--- src/rtl/i2c_master_byte_engine.sv ---
// rtl/i2c_master_byte_engine.sv - I2C master single-byte engine with clock-stretch timeout
// Optional arbitration-loss detection is built when I2C_MASTER_ARB_LOST_EN is defined.

module i2c_master_byte_engine #(
    parameter int HALF_PERIOD = 250,
    parameter int STRETCH_MAX = 50000
) (
    input  logic       clk,
    input  logic       reset,
    input  logic       start,
    input  logic       rd,
    input  logic [7:0] tx_data,
    input  logic       ack_out,
    input  logic       scl_in,
    input  logic       sda_in,
    output logic       scl_oe,
    output logic       sda_oe,
    output logic       busy,
    output logic       done,
    output logic [7:0] rx_data,
    output logic       nack,
    output logic       timeout,
    output logic       arb_lost
);

    localparam int PW = (HALF_PERIOD > 2) ? $clog2(HALF_PERIOD) : 1;
    localparam int SW = (STRETCH_MAX > 1) ? $clog2(STRETCH_MAX) : 1;
    localparam logic [PW-1:0] PHASE_LAST   = PW'(HALF_PERIOD - 1);
    localparam logic [SW-1:0] STRETCH_LAST = SW'((STRETCH_MAX > 0) ? STRETCH_MAX - 1 : 0);
    localparam bit            STRETCH_EN   = (STRETCH_MAX > 0);

    typedef enum logic [1:0] {IDLE, LOW, HIGH, END} state_t;

    state_t        state, stateNext;
    logic [PW-1:0] phaseCnt;
    logic [SW-1:0] stretchCnt;
    logic [3:0]    bitIdx;
    logic          rdLat;
    logic          ackLat;
    logic [7:0]    txLat;
    logic          holdScl;
    logic          isAck;
    logic [2:0]    dataSel;
    logic          sdaDrive;
    logic          phaseLast;
    logic          firstHigh;
    logic          stretchHit;
    logic          arbHit;
    logic          abortEnd;

    // bitIdx counts down 8..1 for data (MSB first) and 0 for the ACK slot
    assign isAck      = (bitIdx == 4'd0);
    assign dataSel    = 3'(bitIdx - 4'd1);
    assign sdaDrive   = isAck ? (rdLat & ackLat) : (~rdLat & ~txLat[dataSel]);
    assign phaseLast  = (phaseCnt == PHASE_LAST);
    assign firstHigh  = (state == HIGH) && scl_in && (phaseCnt == '0);
    assign stretchHit = STRETCH_EN && (state == HIGH) && !scl_in && (stretchCnt == STRETCH_LAST);

`ifdef I2C_MASTER_ARB_LOST_EN
    logic arbReg;

    // We released SDA for a 1 but the bus reads 0: another master owns it
    assign arbHit   = firstHigh && !rdLat && !isAck && !sdaDrive && !sda_in;
    assign arb_lost = arbReg;

    always_ff @(posedge clk) begin
        if (reset) begin
            arbReg <= 1'b0;
        end else if (state == IDLE && start) begin
            arbReg <= 1'b0;
        end else if (arbHit) begin
            arbReg <= 1'b1;
        end
    end
`else
    assign arbHit   = 1'b0;
    assign arb_lost = 1'b0;
`endif

    assign abortEnd = timeout | arb_lost;

    always_ff @(posedge clk) begin
        if (reset) begin
            state <= IDLE;
        end else begin
            state <= stateNext;
        end
    end

    always_comb begin
        stateNext = state;
        scl_oe    = 1'b0;
        sda_oe    = 1'b0;
        busy      = 1'b0;
        done      = 1'b0;
        case (state)
            IDLE: begin
                scl_oe = holdScl;
                if (start) begin
                    stateNext = LOW;
                end
            end
            LOW: begin
                scl_oe = 1'b1;
                sda_oe = sdaDrive;
                busy   = 1'b1;
                if (phaseLast) begin
                    stateNext = HIGH;
                end
            end
            HIGH: begin
                sda_oe = sdaDrive;
                busy   = 1'b1;
                if (arbHit || stretchHit) begin
                    stateNext = END;
                end else if (scl_in && phaseLast) begin
                    stateNext = isAck ? END : LOW;
                end
            end
            END: begin
                // Keep owning SCL after a clean byte; let go after any abort
                scl_oe    = ~abortEnd;
                done      = 1'b1;
                stateNext = IDLE;
            end
            default: stateNext = IDLE;
        endcase
    end

    always_ff @(posedge clk) begin
        if (reset) begin
            phaseCnt   <= '0;
            stretchCnt <= '0;
            bitIdx     <= 4'd0;
            rdLat      <= 1'b0;
            ackLat     <= 1'b0;
            txLat      <= 8'd0;
            rx_data    <= 8'd0;
            nack       <= 1'b0;
            timeout    <= 1'b0;
            holdScl    <= 1'b0;
        end else begin
            case (state)
                IDLE: begin
                    if (start) begin
                        rdLat      <= rd;
                        txLat      <= tx_data;
                        ackLat     <= ack_out;
                        rx_data    <= 8'd0;
                        nack       <= 1'b0;
                        timeout    <= 1'b0;
                        bitIdx     <= 4'd8;
                        phaseCnt   <= '0;
                        stretchCnt <= '0;
                    end
                end
                LOW: begin
                    stretchCnt <= '0;
                    phaseCnt   <= phaseLast ? '0 : phaseCnt + 1'b1;
                end
                HIGH: begin
                    if (scl_in) begin
                        if (firstHigh && rdLat && !isAck) begin
                            rx_data <= {rx_data[6:0], sda_in};
                        end
                        if (firstHigh && !rdLat && isAck) begin
                            nack <= sda_in;
                        end
                        if (phaseLast) begin
                            phaseCnt <= '0;
                            if (!isAck) begin
                                bitIdx <= bitIdx - 4'd1;
                            end
                        end else begin
                            phaseCnt <= phaseCnt + 1'b1;
                        end
                    end else if (stretchHit) begin
                        timeout <= 1'b1;
                    end else if (STRETCH_EN) begin
                        stretchCnt <= stretchCnt + 1'b1;
                    end
                end
                END: begin
                    holdScl <= ~abortEnd;
                end
                default: ;
            endcase
        end
    end

endmodule
--- config.mk ---
export PLATFORM = ihp-sg13g2
export DESIGN_NAME = i2c_master_byte_engine
export DESIGN_NICKNAME = d
export VERILOG_FILES = /design/src/rtl/i2c_master_byte_engine.sv
export SDC_FILE = /design/constraint.sdc
export NUM_CORES = 1
export LEC_CHECK = 0
export ABC_CLOCK_PERIOD_IN_PS = 1400
export BUFFER_PORTS_ARGS = -buffer_cell sg13g2_buf_1
export CAP_MARGIN = 0
export CELL_PAD_IN_SITES_DETAIL_PLACEMENT = 1
export CELL_PAD_IN_SITES_GLOBAL_PLACEMENT = 1
export CORE_MARGIN = 18
export CORE_UTILIZATION = 47
export DETAILED_ROUTE_END_ITERATION = 10
export PLACE_DENSITY_LB_ADDON = 0.15
export SKIP_CTS_REPAIR_TIMING = 1
export SLEW_MARGIN = 10
export SYNTH_ARGS = -nofsm -noshare
export SYNTH_HDL_FRONTEND = slang
export SYNTH_SLANG_ARGS = --single-unit
--- constraint.sdc ---
create_clock -name clk -period 1.4 [get_ports clk]
set_clock_uncertainty 0.05 [all_clocks]
set_input_delay 0.21 -clock clk [delete_from_list [all_inputs] [get_ports clk]]
set_output_delay 0.21 -clock clk [all_outputs]
set_load 0.1 [all_outputs]
==> metrics.md, run 1 <==
| Metric | Value |
|---|---|
| Drt total wl | `9210 um` |
| Worst-path fanout max | `5` |
| Height of the chip | `139 um` |
| Final #Nets | `433` |
| Worst hold-check slack | `between 0.08 and 0.09 ns` |
| Launch point of the worst reg-to-reg path | `stretchCnt[2]` |
| Net switching fraction of the power | `0.163` |
| Cell types occupying the most area after synthesis | `sg13g2_dfrbpq_1 50%, sg13g2_a21oi_1 6.9%, sg13g2_nand2_1 6.1%, sg13g2_nor2_1 3.8%, sg13g2_o21ai_1 3.5%` |
| Commonest non-fill, non-tap cell in the layout | `sg13g2_tiehi` |
| Arrival time of the worst setup path | `1.19 ns` |
| Buffer cell driving the clock tree root | `sg13g2_buf_4` |
| Area Overhead vs Synth | `19.5%` |
| Number of max-capacitance violations reported | `0` |
| Number of max-fanout violations in the final report | `0` |
| Cells traversed along the worst timing path | `mux4_1, mux2_1, or3_1, a21oi_2, buf_8` |
| Violated checks | `negative setup slack` |
| Launching element type of the critical path | `flip-flop` |
| Number of antenna repair diodes | `0` |
| Worst-skew pair later-pin latency | `0.23 ns` |
| Crit Path Category | `reg -> out` |
| Count of mapped cells out of synthesis | `313` |
| Sequential cell area | `2510 um^2` |
| Count of nets left with antenna violations after detail routing | `0` |
| Synth unique cells | `31` |
| Per-cell via count in the routed design | `about 5.6` |
| Ratio of cells with drive above 1 in the final layout | `0.0736` |
| Number of buffers inserted during clock tree synthesis | `9` |
| Delay of the slowest cell on the worst path | `0.25 ns` |
| Floorplan row count | `27` |
| Setup-failing EPs final | `1` |
| Clock group share of total power | `0.208` |
| Internal power summed over all cells | `2.30 mW` |
| RePlAce Congestion | `between 0.4 and 0.5` |
| Clock slew at the register clock pins of the worst setup and hold paths | `0.05 ns` |
| Taps Inserted | `0` |
| Post-route DRC | `0` |
| Portion of total power attributed to sequential cells | `0.729` |
| Status | `finished, violations left` |
| Routed Metal3 length | `4020 um` |
| First-pass GRT wire length | `15800 um` |
| Unrepaired setup endpoints after global routing | `yes` |
| Fin crit period | `1.45 ns` |
| Top Layer Used | `Metal4` |
| Worst path top cell family by delay | `multiplexers` |
| Net Switching | `~0.45 mW` |
| Total track usage | `0.0700` |
| Sequential cell area fraction in the yosys report | `0.501` |
| Pin count of the biggest net entering global routing | `9` |
| Number of buffer cells added on primary ports | `28` |
| Setup Total Neg Slack | `-0.0470 ns` |
| Crit. End Element | `output port` |
| Static power due to leakage | `approximately 260 nW` |
| R2R cell count | `5` |
| CTS tree | `done` |
| Die Wd | `between 100 and 150 um` |
| Fill cell instance count of the final layout | `743` |
| Leading cell types in the layout, fill and taps excluded | `51 x sg13g2_tiehi, 49 x sg13g2_buf_1, 46 x sg13g2_dfrbpq_1, 42 x sg13g2_nand2_1, 36 x sg13g2_a21oi_1` |
| Class of the tightest hold or removal check | `in -> reg` |
| Length of routed Metal4 wiring | `152 um` |
| Full die area | `19300 um^2` |
| Area of all placed cells without fillers | `5960 um^2` |
| DRC marker count from the first detailed-route iteration | `128` |
| Total global routing overflow | `0` |
| Fraction of the cycle the final worst path needs | `1.03` |
| Maximum buffer depth of the clock tree | `2` |
| Post-route Metal2 wirelength | `5030 um` |
| Highest ir drop seen on vdd | `between 4 and 5 mV` |
| Worst reg-to-reg setup slack | `around 0.06 ns` |
| Synth Area per Inst | `~16 um^2` |
| Reg-to-reg endpoint | `stretchCnt[15]` |
| Routed len/inst | `21.9 um` |
| Max_slew headroom | `0.830` |
| Area of the multi-input gates | `2320 um^2` |
| Highest-delay cell along the critical path | `sg13g2_mux4_1` |
| Required time worst endpoint | `approximately 1.1 ns` |
| Final Max Slew Viols | `0` |
| Buf/Inv on CP | `1` |
| Vias in the first global route | `~2.6k` |
| Maximum clock frequency | `slightly below 700 MHz` |
| HP Start | `tx_data[6]` |
| Power per standard cell area | `approximately 460 nW/um^2` |
| Post-detailed-placement cell area | `5720 um^2` |
| Count of clock tree sinks | `51` |
| Yosys warning total | `1` |
| I/O pin total | `30` |
| Fraction of post-synthesis cell area in the top cell type by area | `0.501` |
| Core area | `10500 um^2` |
| Mapped cell area | `approximately 5000 um^2` |
| Worst setup slack after layout | `-0.0470 ns` |
| Starting Density | `0.476` |
| Measured slew at the worst slew-check pin | `0.426 ns` |
| Hold endpoint | `txLat[6]` |
| Hold Vio Cnt, Final | `0` |
| Initial antenna violation count | `0` |
| DPL Wire Length | `7190 um` |
| Number of H-tree levels | `3` |
| Power share of the combinational group | `0.063` |
| Worst hold path depth | `3` |
| Count of vias placed by the detailed router | `2348` |
| Number of iterations in the first detailed-routing pass | `4` |
| Top cell type by total area after synthesis | `sg13g2_dfrbpq_1` |
| Count of state elements after synthesis | `around 50` |
## logic make-up after synthesis
logic type | synth area share
other cells | 0.00291
compound gates | 0.135
simple gates | 0.271
buf+inv | 0.0360
flops | 0.501
mux | 0.0225
xor+xnor | 0.0320
## power by group through the flow
| stage | Clock, mW | Combinational [mW] | Sequential (mW) |
|---|---|---|---|
| after floorplan | 0 | 0.115 | 2.03 |
| after global placement | 0 | 0.165 | 2.03 |
| after detailed placement | 0 | 0.168 | 2.03 |
| after CTS | 0.594 | 0.168 | 2.00 |
| after global routing | 0.646 | 0.194 | 2.00 |
| final | 0.572 | 0.173 | 2.00 |
## registers in the layout (all words and copies together) (netlist names)
register	flops
holdScl	1
rdLat	1
nack	1
bitIdx	4
state	2
txLat	8
ackLat	1
rx_data	8
phaseCnt	8
stretchCnt	16
timeout	1
## how the worst max path moves through the flow
stage | cells past startpoint | start | end | slack, ns
final | 5 | bitIdx[0] | sda_oe | -0.05
after global routing | 5 | bitIdx[0] | sda_oe | -0.13
after CTS | 5 | bitIdx[0] | sda_oe | -0.19
after detailed placement | 5 | bitIdx[0] | sda_oe | 0.07
after global placement | 7 | stretchCnt[14] | stretchCnt[2] | 0.1
after floorplan | 5 | bitIdx[0] | sda_oe | 0.05
## synthesized netlist by cell type
master           number
sg13g2_and2_1         6
sg13g2_buf_2          7
sg13g2_xor2_1         9
sg13g2_a21oi_1       38
sg13g2_mux4_1         2
sg13g2_tielo          1
sg13g2_nor4_1         3
sg13g2_nor2b_1        8
sg13g2_nand2b_1       8
sg13g2_inv_1          8
sg13g2_nand4_1        9
sg13g2_or2_1          3
sg13g2_nand3b_1       1
sg13g2_nand2_1       42
sg13g2_tiehi          1
sg13g2_a21oi_2        1
sg13g2_a221oi_1       3
sg13g2_and4_1         5
sg13g2_or4_1          2
sg13g2_buf_1         10
sg13g2_o21ai_1       19
sg13g2_a21o_1         5
sg13g2_nand3_1       18
sg13g2_and3_1         2
sg13g2_xnor2_1        2
sg13g2_nor3_1         8
sg13g2_nor2_1        26
sg13g2_a22oi_1        3
sg13g2_dfrbpq_1      51
sg13g2_or3_1         10
sg13g2_mux2_1         2
## cell type report
cell class              count  area share
multi-input cells         235       0.389
flip-flops and latches     51       0.421
tie cells                  52      0.0633
clock inverters             5     0.00456
inverters                   8     0.00730
repair buffers             61      0.0934
clock buffers               9      0.0219
## per-layer routing
layer   track usage  vias to the layer above
Metal4            0                        0
Metal1            -                     1295
Metal2        0.183                     1030
Metal3        0.106                       23
Metal5            0                        -
## worst reg2reg max path: stages, from the launching register on
cell             delay, ns
sg13g2_dfrbpq_2       0.22
sg13g2_nand4_1        0.26
sg13g2_nor4_1         0.34
sg13g2_nand2_1        0.13
sg13g2_or3_1          0.15
sg13g2_a21oi_1        0.07
## stage by stage
step / setup slack [ns] / utilization / std cells / power (mW)
2_1_floorplan: 0.0469 / - / 363 / 2.14
3_3_place_gp: 0.0988 / 0.546 / 402 / 2.19
3_5_place_dp: 0.0693 / 0.546 / 402 / 2.20
4_1_cts: -0.192 / 0.561 / 416 / 2.76
5_1_grt: -0.129 / 0.569 / 421 / 2.84
6_report: -0.0470 / 0.569 / 421 / 2.75
No activity file was read; power rests on OpenSTA's default activity.
==> run 2: changes to the inputs <==
--- a/config.mk
+++ b/config.mk
@@ -6,13 +6,13 @@
 export NUM_CORES = 1
 export LEC_CHECK = 0
 export ABC_CLOCK_PERIOD_IN_PS = 1400
-export BUFFER_PORTS_ARGS = -buffer_cell sg13g2_buf_1
 export CAP_MARGIN = 0
 export CELL_PAD_IN_SITES_DETAIL_PLACEMENT = 1
 export CELL_PAD_IN_SITES_GLOBAL_PLACEMENT = 1
 export CORE_MARGIN = 18
-export CORE_UTILIZATION = 47
+export CORE_UTILIZATION = 50
 export DETAILED_ROUTE_END_ITERATION = 10
+export DONT_BUFFER_PORTS = 1
 export PLACE_DENSITY_LB_ADDON = 0.15
 export SKIP_CTS_REPAIR_TIMING = 1
 export SLEW_MARGIN = 10
==> run 2 against run 1 <==
The run ends with max-fanout violations, negative setup slack unresolved. Via count is 2.3% higher. First-iteration DRC count is 27% higher. Routed wire length is 7.6% higher. Cell area is 2.1% lower. Clock power is 0.7% lower. Global-route usage is 0.41 points higher. Maximum frequency is 0.25% lower. Setup slack worse by 0.0036 ns. Total power is 0.78% lower. Cell count is 3.8% lower.
==> metrics.md, run 2 (synthesis gave the netlist of run 1 again) <==
| Metric | Value |
|---|---|
| Required time worst endpoint | `1.14 ns (about the same)` |
| Post-route insts no fill | `405 (-3.8%)` |
| Static power due to leakage | `224 nW (-14%)` |
| Leading cell types in the layout, fill and taps excluded | `51 x sg13g2_tiehi, 48 x sg13g2_dfrbpq_1, 42 x sg13g2_nand2_1, 36 x sg13g2_a21oi_1, 33 x sg13g2_buf_1` |
| Worst-skew pair later-pin latency | `0.23 ns (about the same)` |
| Length of routed Metal4 wiring | `209 um (+38%)` |
| Max_slew headroom | `0.828 (-0.00244)` |
| Area of all placed cells without fillers | `5840 um^2 (-2.1%)` |
| DRC marker count from the first detailed-route iteration | `162 (+27%)` |
| Maximum clock frequency | `689 MHz (-0.25%)` |
| Max FFs per register | `16 (unchanged)` |
| Setup-failing EPs final | `1 (unchanged)` |
| Arrival time of the worst setup path | `1.19 ns (about the same)` |
| Number of buffer cells added on primary ports | `0 (-100%)` |
| Routed len/inst | `24.4 um (+12%)` |
| Commonest non-fill, non-tap cell in the layout | `sg13g2_tiehi` |
| Pin count of the biggest net entering global routing | `34 (+25)` |
| Violated checks | `max-fanout violations, negative setup slack` |
| Count of vias placed by the detailed router | `2402 (+2.3%)` |
| Worst-path fanout max | `6 (+1)` |
| Post-route core utilization | `0.598 (+0.0288)` |
| Worst setup slack after layout | `-0.0506 ns (-0.00360 ns)` |
| Starting Density | `0.511 (+0.0350)` |
| Core area | `9770 um^2 (-6.9%)` |
| Buf/Inv on CP | `1 (unchanged)` |
| Ratio of cells with drive above 1 in the final layout | `0.0765 (+0.00291)` |
| Post-route DRC | `0 (unchanged)` |
| Measured slew at the worst slew-check pin | `0.432 ns (+0.00612 ns)` |
| Class of the tightest hold or removal check | `in -> reg` |
| Launching element type of the critical path | `flip-flop` |
| Drt total wl | `9900 um (+7.6%)` |
| Height of the chip | `136 um (-2.3%)` |
| Placed cells | `380 (-5.5%)` |
| DPL Wire Length | `7230 um (+0.52%)` |
| Post-route Metal2 wirelength | `5560 um (+10%)` |
| Taps Inserted | `0 (unchanged)` |
| Full die area | `18500 um^2 (-4.5%)` |
| Count of nets left with antenna violations after detail routing | `0 (unchanged)` |
| Status | `finished, violations left` |
| Vias in the first global route | `2480 (-3.2%)` |
| Final #Nets | `417 (-3.7%)` |
| Total global routing overflow | `0 (unchanged)` |
| First-pass GRT wire length | `15200 um (-4.0%)` |
| Unrepaired setup endpoints after global routing | `yes` |
| Final Max Slew Viols | `0 (unchanged)` |
| Number of max-fanout violations in the final report | `1 (+1)` |
| Fin crit period | `1.45 ns (+0.00360 ns)` |
| Total chip power | `2.72 mW (-0.78%)` |
| Highest-delay cell along the critical path | `sg13g2_dfrbpq_2` |
| Reg with most FFs | `stretchCnt` |
| I/O pin total | `30 (unchanged)` |
| Number of antenna repair diodes | `0 (unchanged)` |
| Maximum buffer depth of the clock tree | `2 (unchanged)` |
| Area Overhead vs Synth | `16.9%` |
| Number of buffers inserted during clock tree synthesis | `9 (unchanged)` |
| Number of max-capacitance violations reported | `0 (unchanged)` |
| Post-detailed-placement cell area | `5530 um^2 (-3.4%)` |
| Initial antenna violation count | `0 (unchanged)` |
| Cells traversed along the worst timing path | `mux4_1, mux2_1, or3_1, a21oi_2, buf_8` |
| Routed Metal3 length | `4090 um (+1.8%)` |
| RePlAce Congestion | `0.500 (+5.8%)` |
| Buffer cell driving the clock tree root | `sg13g2_buf_4` |
| Delay of the slowest cell on the worst path | `0.25 ns (about the same)` |
| Number of H-tree levels | `3 (unchanged)` |
| Power per standard cell area | `467 nW/um^2 (+1.4%)` |
| Count of clock tree sinks | `51 (unchanged)` |
| CTS tree | `done` |
| Highest ir drop seen on vdd | `8.13 mV (+65%)` |
| Clock slew at the register clock pins of the worst setup and hold paths | `0.05 ns (about the same)` |
| Total track usage | `0.0741 (+0.00409)` |
| Number of iterations in the first detailed-routing pass | `4 (unchanged)` |
| Crit. End Element | `output port` |
| Worst path top cell family by delay | `multiplexers` |
| Per-cell via count in the routed design | `5.93 (+6.3%)` |
| Hold Vio Cnt, Final | `0 (unchanged)` |
| Die Wd | `136 um (-2.3%)` |
| Fraction of the cycle the final worst path needs | `1.04 (+0.00257)` |
| Floorplan row count | `26 (-3.7%)` |
| Crit Path Category | `reg -> out` |
[run 2: changes by cell type in the layout (fill, tap and decap cells not counted), sizes merged]
cell,delta
dlygate4sd3,+2
buf,-18
[run 2: final timing paths]
path,slack (ns),end,start,cells past startpoint
worst max-delay path,-0.05,sda_oe,bitIdx[0],5
worst min register to register,0.26,txLat[4],txLat[4],2
worst min-delay path,0.03,txLat[1],tx_data[1],2
worst max register to register,0.06,rx_data[0],bitIdx[0],6
[run 2: final cells by class]
cell class,instances,area (um^2)
inverter,8,45.4
clock buffer,9,131
sequential,51,2500
multi-input combinational,235,2330
timing repair buffer,45,417
clock inverter,5,27.2
tie,52,377
fill,686,3930
[run 2: where the power goes]
group / total, mW / internal [mW] / switching [mW]
sequential: 2.00 / 1.99 / 0.0116
clock: 0.568 / 0.248 / 0.319
combinational: 0.155 / 0.0480 / 0.107
total: 2.72 / 2.29 / 0.438
[run 2: routing by layer]
layer / global-route usage / share of wire
Metal3: 0.110 / 0.41
Metal5: 0 / 0.0041
Metal4: 0 / 0.021
Metal2: 0.197 / 0.56
[run 2: stage by stage]
stage	TNS, ns	setup WS, ns	hold slack [ns]
CTS	-0.191	-0.182	-0.00767
finish	-0.0506	-0.0506	0.0327
floorplan	0	0.0469	0.227
global route	-0.379	-0.133	0.00191
detailed placement	0	0.0381	0.239
global placement	0	0.104	0.228
[run 2: worst reg2reg max path: cells and delay by family, from the launching register on]
family / cells / stage delay (ns)
AND/OR/NAND/NOR: 2 / 0.39
flip-flops: 1 / 0.23
multiplexers: 1 / 0.21
AO/OA/AOI/OAI: 1 / 0.18
buffers and inverters: 2 / 0.16
